### config.mk
export PLATFORM = asap7
export DESIGN_NAME = fetch_stage
export DESIGN_NICKNAME = d
export VERILOG_FILES = /design/src/rtl/fetch_stage.sv
export SDC_FILE = /design/constraint.sdc
export NUM_CORES = 1
export LEC_CHECK = 0
export BUFFER_PORTS_ARGS = -buffer_cell BUFx2_ASAP7_75t_R
export CAP_MARGIN = 20
export CORE_MARGIN = 1
export CORE_UTILIZATION = 49
export CORNER = TC
export DETAILED_ROUTE_END_ITERATION = 16
export GPL_TIMING_DRIVEN = 0
export PLACE_DENSITY = 0.79
export SYNTH_ARGS = -nofsm -noshare
export SYNTH_HDL_FRONTEND = slang
export SYNTH_SLANG_ARGS = --single-unit
### constraint.sdc
# times in ps, capacitances in fF
create_clock -name clk -period 550 [get_ports clk]
set_input_delay 55 -clock clk [delete_from_list [all_inputs] [get_ports clk]]
set_output_delay 55 -clock clk [all_outputs]
set_load 2 [all_outputs]
### src/rtl/fetch_stage.sv
// fetch_stage -- instruction fetch and IF/ID pipeline register of the DLX core.
//
// Holds the fetch PC, which addresses a combinational instruction memory.
// Each cycle the returned word and PC+4 are latched into the IF/ID register.
// Branch/jump redirects squash IF/ID, and the hazard unit can stall fetch.
// Fetching a TRAP instruction halts fetch until a redirect arrives.
//
// Ports:
//   clk              clock, rising edge
//   reset            asynchronous, active-high
//   stall            hold PC, IF/ID, state and fetch_count this cycle
//   redirect_valid   taken branch/jump: load redirect_target, squash IF/ID
//   redirect_target  new PC (not alignment-checked)
//   imem_dout        instruction at pc_out, same cycle
//   pc_out           current fetch PC
//   instr_fd         IF/ID instruction
//   pc_plus_four_fd  IF/ID PC+4 of instr_fd
//   valid_fd         instr_fd is a real fetched instruction (0 = bubble)
//   halted           fetch stopped after TRAP
//   fetch_count      number of valid instructions latched into IF/ID
//
// Bit 0 is the MSB of every 32-bit bus; the opcode is bits [0:5].
module fetch_stage #(
  parameter logic [0:31] RESET_PC = 32'h0000_0000,
  parameter logic [0:31] NOP_WORD = 32'h0000_0015,
  parameter logic [0:5]  TRAP_OP  = 6'h11
) (
  input  logic        clk,
  input  logic        reset,
  input  logic        stall,
  input  logic        redirect_valid,
  input  logic [0:31] redirect_target,
  input  logic [0:31] imem_dout,
  output logic [0:31] pc_out,
  output logic [0:31] instr_fd,
  output logic [0:31] pc_plus_four_fd,
  output logic        valid_fd,
  output logic        halted,
  output logic [0:31] fetch_count
);

  typedef enum logic {ST_RUN = 1'b0, ST_HALTED = 1'b1} state_t;

  state_t      state_reg;
  logic [0:31] pc_reg;
  logic [0:31] instr_fd_reg;
  logic [0:31] pc_plus_four_fd_reg;
  logic        valid_fd_reg;
  logic [0:31] fetch_count_reg;

  // Wraps modulo 2^32: 32'hFFFF_FFFC + 4 = 0.
  logic [0:31] pc_next_seq;
  logic        is_trap;

  assign pc_next_seq = pc_reg + 32'd4;
  assign is_trap     = (imem_dout[0:5] == TRAP_OP);

  always_ff @(posedge clk or posedge reset) begin
    if (reset) begin
      state_reg           <= ST_RUN;
      pc_reg              <= RESET_PC;
      instr_fd_reg        <= NOP_WORD;
      pc_plus_four_fd_reg <= '0;
      valid_fd_reg        <= 1'b0;
      fetch_count_reg     <= '0;
    end else if (redirect_valid) begin
      // Redirect wins over stall and also rescues a wrong-path TRAP halt.
      state_reg           <= ST_RUN;
      pc_reg              <= redirect_target;
      instr_fd_reg        <= NOP_WORD;
      pc_plus_four_fd_reg <= '0;
      valid_fd_reg        <= 1'b0;
    end else if (stall) begin
      // Everything holds, including a TRAP sitting in IF/ID.
    end else if (state_reg == ST_RUN) begin
      instr_fd_reg        <= imem_dout;
      pc_plus_four_fd_reg <= pc_next_seq;
      valid_fd_reg        <= 1'b1;
      fetch_count_reg     <= fetch_count_reg + 32'd1;
      if (is_trap) begin
        // TRAP itself goes down the pipe, but the PC stops on it.
        state_reg <= ST_HALTED;
      end else begin
        pc_reg <= pc_next_seq;
      end
    end else begin
      // Halted: keep feeding bubbles into decode.
      instr_fd_reg        <= NOP_WORD;
      pc_plus_four_fd_reg <= '0;
      valid_fd_reg        <= 1'b0;
    end
  end

  assign pc_out          = pc_reg;
  assign instr_fd        = instr_fd_reg;
  assign pc_plus_four_fd = pc_plus_four_fd_reg;
  assign valid_fd        = valid_fd_reg;
  assign halted          = (state_reg == ST_HALTED);
  assign fetch_count     = fetch_count_reg;

endmodule

==> results of run 1 <==
[cells by family (layout without fill, tap and decap cells)]
kind of cell           count (synthesis)  in the layout  share of synthesized area [%]
buffers and inverters                173            450                           9.54
AND/OR/NAND/NOR                      147            147                           14.7
AO/OA/AOI/OAI                        132            132                           16.9
flip-flops                           130            130                           52.3
XOR/XNOR                              38             38                           6.51
other                                  1            130                         0.0464
[routing by layer]
| layer | up-vias | global-route usage [%] | routed length, um |
|---|---|---|---|
| M1 | 2791 | - | - |
| M2 | 4260 | 24.7 | 767 |
| M3 | 636 | 23.2 | 1170 |
| M4 | 129 | 5.83 | 365 |
| M5 | 2 | 3.18 | 106 |
| M6 | 0 | 0 | 2 |
| M7 | - | 0 | 0 |
[power breakdown]
group | switching, mW | total [mW] | internal (mW)
logic | 0.0858 | 0.162 | 0.0766
registers | 0.0242 | 0.258 | 0.234
clock network | 0.114 | 0.286 | 0.172
total | 0.224 | 0.707 | 0.483
[critical path, stage by stage (launching register included)]
cell	delay (ps)
DFFASRHQNx1	76
OR4x1	42
OR4x1	54
OR4x1	56
BUFx3	37
OR3x1	34
XNOR2x2	29
[worst max path at each step]
stage                     endpoint  slack (ps)  depth (start not counted)
CTS                 fetch_count[4]         204                          6
detailed placement  fetch_count[4]         208                          6
global route        fetch_count[4]         192                          6
finish              fetch_count[4]         202                          6
floorplan           fetch_count[7]         229                          6
global placement      instr_fd[31]         165                          2
[synth_stat cells (13+ instances only)]
master,n
DFFASRHQNx1,130
OR4x1,19
BUFx2,32
AO21x1,22
OR2x2,14
NAND2x1,14
OR5x1,13
NOR2x1,13
AO32x1,62
OR3x1,39
AND2x2,20
INVx1,135
OAI21x1,14
XNOR2x2,34
[what timing repair did]
item	CTS	global route
setup buffers	0	0
hold endpoints to repair	53	8
endpoints found under the setup margin	0	0
hold buffers	39	8
[area by class of cell]
class,instances,area share [%]
clock inverters,6,0.415
inverters,135,4.70
plain buffers,38,2.44
multi-input cells,317,28.4
well taps,102,2.35
repair buffers,245,14.6
flip-flops and latches,130,38.9
clock buffers,26,3.63
tie cells,130,4.49
==> results.toml, run 1 <==
[run_status]
outcome = "complete, no violations"

[finish]
syn_to_final_growth_pct = 34.2
layout_common_cells = "279 x BUFx2, 134 x INVx1, 130 x DFFASRHQNx1, 130 x TIEHIx1, 62 x AO32x1"
fin_nets = 1082
layout_commonest_cell = "BUFx2"
design_area_um2 = 127
fin_util_pct = 66.5
seqCellArea_um2 = 49.3
drive_gt1_share_pct = 39.2
nFillCells = 983
finalNonFillerCells = 1129
multiInputGateArea_um2 = 36.0
diodes = 0

[min_path]
min_to = "pc_out[3]"
holdCritStartpoint = "redirect_target[3]"
hold_depth = 3
hp-class = "in -> reg"

[placed_design]
placed_cells = 1050
place_ws_ps = 208
place_area_um2 = 118
io_buffers = 196
gp_congestion = 0.598
dp_hpwl_um = 1770

[power]
power_mw = 0.707
powerDensity_nw_per_um2 = 5580
power_leakage_nw = 86.5
peakVddDrop_uv = 2080

[timing]
rsz0062_at_grt = "false"
finalHoldViolations = 0
min_period_ps = 348
slew_violations = 0
slew_headroom_pct = 61.3
finalSetupViolations = 0
min_period_over_period_pct = 63.3
worst-slew-pin-transition_ps = 124
setup_ws_ps = 202
fmax_ghz = 2.87
hold_ws_ps = 5.47
fin_setup_tns_ps = 0
finalClockSkew_ps = 5.42

[die]
ioPinCount = 198
core_region_area_um2 = 190
fp.dieH_um = 15.9
fp-row-count = 51
fp.dieW_um = 15.9
initial_core_util_pct = 49.5
die_area_um2 = 252

[setup_path]
cp.required_ps = 614
crit_path_end_kind = "flop"
r2r-end = "fetch_count[4]"
cp.arrival_ps = 412
startpoint_type = "flop"
critPathLaunch = "fetch_count[31]"
worstReg2RegStart = "fetch_count[31]"
r2r_setup_slack_ps = 202
r2r_cells = 6
crit_fanout = 10
critPathKind = "reg -> reg"

[synthesis]
ys.flop_type = "DFFASRHQNx1"
async_reset_ff_share_pct = 100
synth_area_um2 = 94.3
ys_ff_latch = 130
yosysTopAreaCellShare_pct = 52.3
syn_area_per_cell_um2 = 0.152
syn_inst = 621
synth_area_leader_cell = "DFFASRHQNx1"
synthTopCellsByArea = "DFFASRHQNx1 52%, AO32x1 7.7%, INVx1 6.3%, XNOR2x2 5.8%, OR3x1 3.6%"
ys_warn_count = 1
ys_seq_area_share_pct = 52.3
yosysUniqueCellTypes = 37

[routing]
drt_wl_total_um = 2420
ant_nets = 0
drt_iter0_markers = 241
wire_per_inst_um = 2.14
drc = 0
dr.pass1.iters = 4
vias = 7818
avgViaCountPerCell = 6.92

[clocking]
cts.sinks = 130
cts_resized = 0
cts_tree = "built"
clkTransAtPathRegs_ps = 14
htree_levels = 4
cts_buffers = 17
clockBufferDepth = 2
cts_root_buf = "BUFx4"
clkLatencyLatePin_ps = 83

[grt]
grt_use_total_pct = 11.5
grt_pass1_vias = 7245
grt_max_degree = 53
grt_first_pass_wirelength_um = 3650
overflow = 0

[job]
max-cap-violations = 0
(Power assumes the default switching activity.)
==> run 2: changes to the inputs <==
Settings changed: ABC_AREA set to 1, CORE_UTILIZATION 49 to 54, PLACE_DENSITY 0.79 to 0.81.
Clock period 550 ps to 370 ps, I/O delays scaled along.
==> results.toml, run 2 <==
[clocking]
clkTransAtPathRegs_ps = 16
cts_root_buf = "BUFx4"
htree_levels = 4
clockBufferDepth = 2
clkLatencyLatePin_ps = 85
cts_post_setup_buffers_inserted = 0
cts_resized = 0
cts_tree = "built"
cts_buffers = 17
cts.sinks = 130

[setup_path]
slowest_stage = "DFFASRHQNx1"
crit_chain = "NOR2x2, NAND2x2, NOR2x2, NAND2x2, OR2x2, NAND2x1, OAI21x1"
crit_path_end_kind = "flop"
slowest_delay_ps = 81
worst_path_dominant_cell_family = "simple AND/OR/NAND/NOR gates"
cp.required_ps = 431
crit_buf_inv = 0
cp.arrival_ps = 357
startpoint_type = "flop"
critPathKind = "reg -> reg"
crit_fanout = 8
r2r_setup_slack_ps = 74

[die]
fp-row-count = 51
fp.dieH_um = 16.0
fp.dieW_um = 16.0
initial_core_util_pct = 55.1
ioPinCount = 198
core_region_area_um2 = 193
die_area_um2 = 256

[power]
swShare_pct = 37.0
p_seq_share_pct = 33.7
peakVddDrop_uv = 3860
combPwrFrac_pct = 26.1
power_mw = 1.12
pwr-share-clk_pct = 40.2
power_leakage_nw = 102
p_sw_mw = 0.415
p_int_mw = 0.706
powerDensity_nw_per_um2 = 7740

[synthesis]
syn_area_per_cell_um2 = 0.141
ys_warn_count = 1
ys_seq_area_share_pct = 46.5
syn_inst = 751
ys_ff_latch = 130
synth_common_cells = "147 x INVx1, 130 x DFFASRHQNx1, 76 x NOR2x1, 74 x NAND2x1, 49 x OAI21x1"
yosysUniqueCellTypes = 32
ys.flop_type = "DFFASRHQNx1"
yosysTopAreaCellShare_pct = 46.5
synthTopCellsByArea = "DFFASRHQNx1 46%, NOR2x1 6.3%, NAND2x1 6.1%, INVx1 6.1%, XOR2x2 5.9%"
synth_area_leader_cell = "DFFASRHQNx1"
yosys.cell_count.top_type = "INVx1"
synth_area_um2 = 106
async_reset_ff_share_pct = 100

[routing]
drc = 0
wire_per_inst_um = 1.95
drt_wl_total_um = 2580
avgViaCountPerCell = 6.50
vias = 8570
ant_nets = 0
wl_m4_um = 333
dr.pass1.iters = 4
wl_m2_um = 872
drt_iter0_markers = 178
wl_m3_um = 1260

[timing]
hold_ws_ps = 0.737
finalSetupViolations = 0
worst-slew-pin-transition_ps = 113
fmax_ghz = 3.38
min_period_over_period_pct = 79.9
finalHoldViolations = 0
slew_headroom_pct = 64.6
rsz0062_at_grt = "false"
finalClockSkew_ps = 5.92
min_period_ps = 296
slew_violations = 0

[finish]
layout_common_cells = "322 x BUFx2, 146 x INVx1, 130 x DFFASRHQNx1, 130 x TIEHIx1, 76 x NOR2x1"
nFillCells = 897
fin_nets = 1271
drive_gt1_share_pct = 38.7
layout_commonest_cell = "BUFx2"
finalNonFillerCells = 1318
syn_to_final_growth_pct = 36.5
diodes = 0
design_area_um2 = 145

[placed_design]
io_buffers = 197
gp_congestion = 0.565
placed_cells = 1181
place_area_um2 = 130
dp_hpwl_um = 1860

[grt]
grt_max_degree = 56
grt_use_total_pct = 12.3
overflow = 0
grt_pass1_vias = 8109
grt_first_pass_wirelength_um = 4070

[job]
max-cap-violations = 0

[min_path]
hp-class = "in -> async"

[run_status]
outcome = "complete, no violations"
-- run 2: per-stage QoR --
| step | setup slack [ps] | setup TNS (ps) | utilization, % |
|---|---|---|---|
| global placement | -9.10 | -27.0 | 67.0 |
| detailed placement | 75.5 | 0 | 67.5 |
| finish | 74.4 | 0 | 75.2 |
| floorplan | 82.9 | 0 | - |
| CTS | 75.1 | 0 | 75.2 |
| global route | 66.2 | 0 | 75.2 |
-- run 2: path summary, 6_finish.rpt --
kind	from	end	cells after the start
max in group asynchronous	reset	instr_fd[31]	5
min in group clk	redirect_target[14]	pc_out[14]	5
max	pc_out[29]	pc_plus_four_fd[6]	7
min	reset	pc_plus_four_fd[10]	4
min reg2reg	pc_plus_four_fd[14]	pc_plus_four_fd[14]	1
max reg2reg	pc_out[29]	pc_plus_four_fd[6]	7
-- run 2: logic make-up after synthesis --
group           share of synthesized area (%)
compound gates                           16.8
xor+xnor                                 6.23
buf+inv                                  8.82
flops                                    46.5
other cells                            0.0412
simple gates                             21.6
-- run 2: layout make-up --
cell class                      count  area, um^2  share of cell area [%]
Sequential cell                   130        49.3                    34.0
Multi-Input combinational cell    434        47.4                    32.7
Timing Repair Buffer              304        22.9                    15.8
Inverter                          158        7.13                    4.92
Tie cell                          130        5.69                    3.93
Clock buffer                       19        3.78                    2.61
Clock inverter                     13        3.44                    2.38
Tap cell                          102        2.97                    2.05
Buffer                             28        2.27                    1.57
-- run 2: worst reg2reg max path, stage delays in order, from the launching register on --
cell,delay (ps)
DFFASRHQNx1,81
NOR2x2,27
NAND2x2,35
NOR2x2,39
NAND2x2,34
OR2x2,30
NAND2x1,13
OAI21x1,14
-- run 2: power by group through the flow --
stage / clock [mW] / sequential [mW] / combinational, mW
floorplan: 0 / 0.381 / 0.193
global placement: 0 / 0.385 / 0.265
detailed placement: 0 / 0.385 / 0.271
CTS: 0.451 / 0.378 / 0.291
global route: 0.465 / 0.380 / 0.306
finish: 0.450 / 0.378 / 0.293
-- run 2: timing repair --
item,4_1_cts,5_1_grt
hold endpoints to repair,99,0
hold buffers,105,0
setup endpoints to repair,0,0
-- run 2: routing by layer --
layer,global-route usage (%),share of wire [%]
M7,0,0
M6,0,0
M5,3.77,4.4
M3,24.7,49
M4,4.69,13
M2,27.0,34
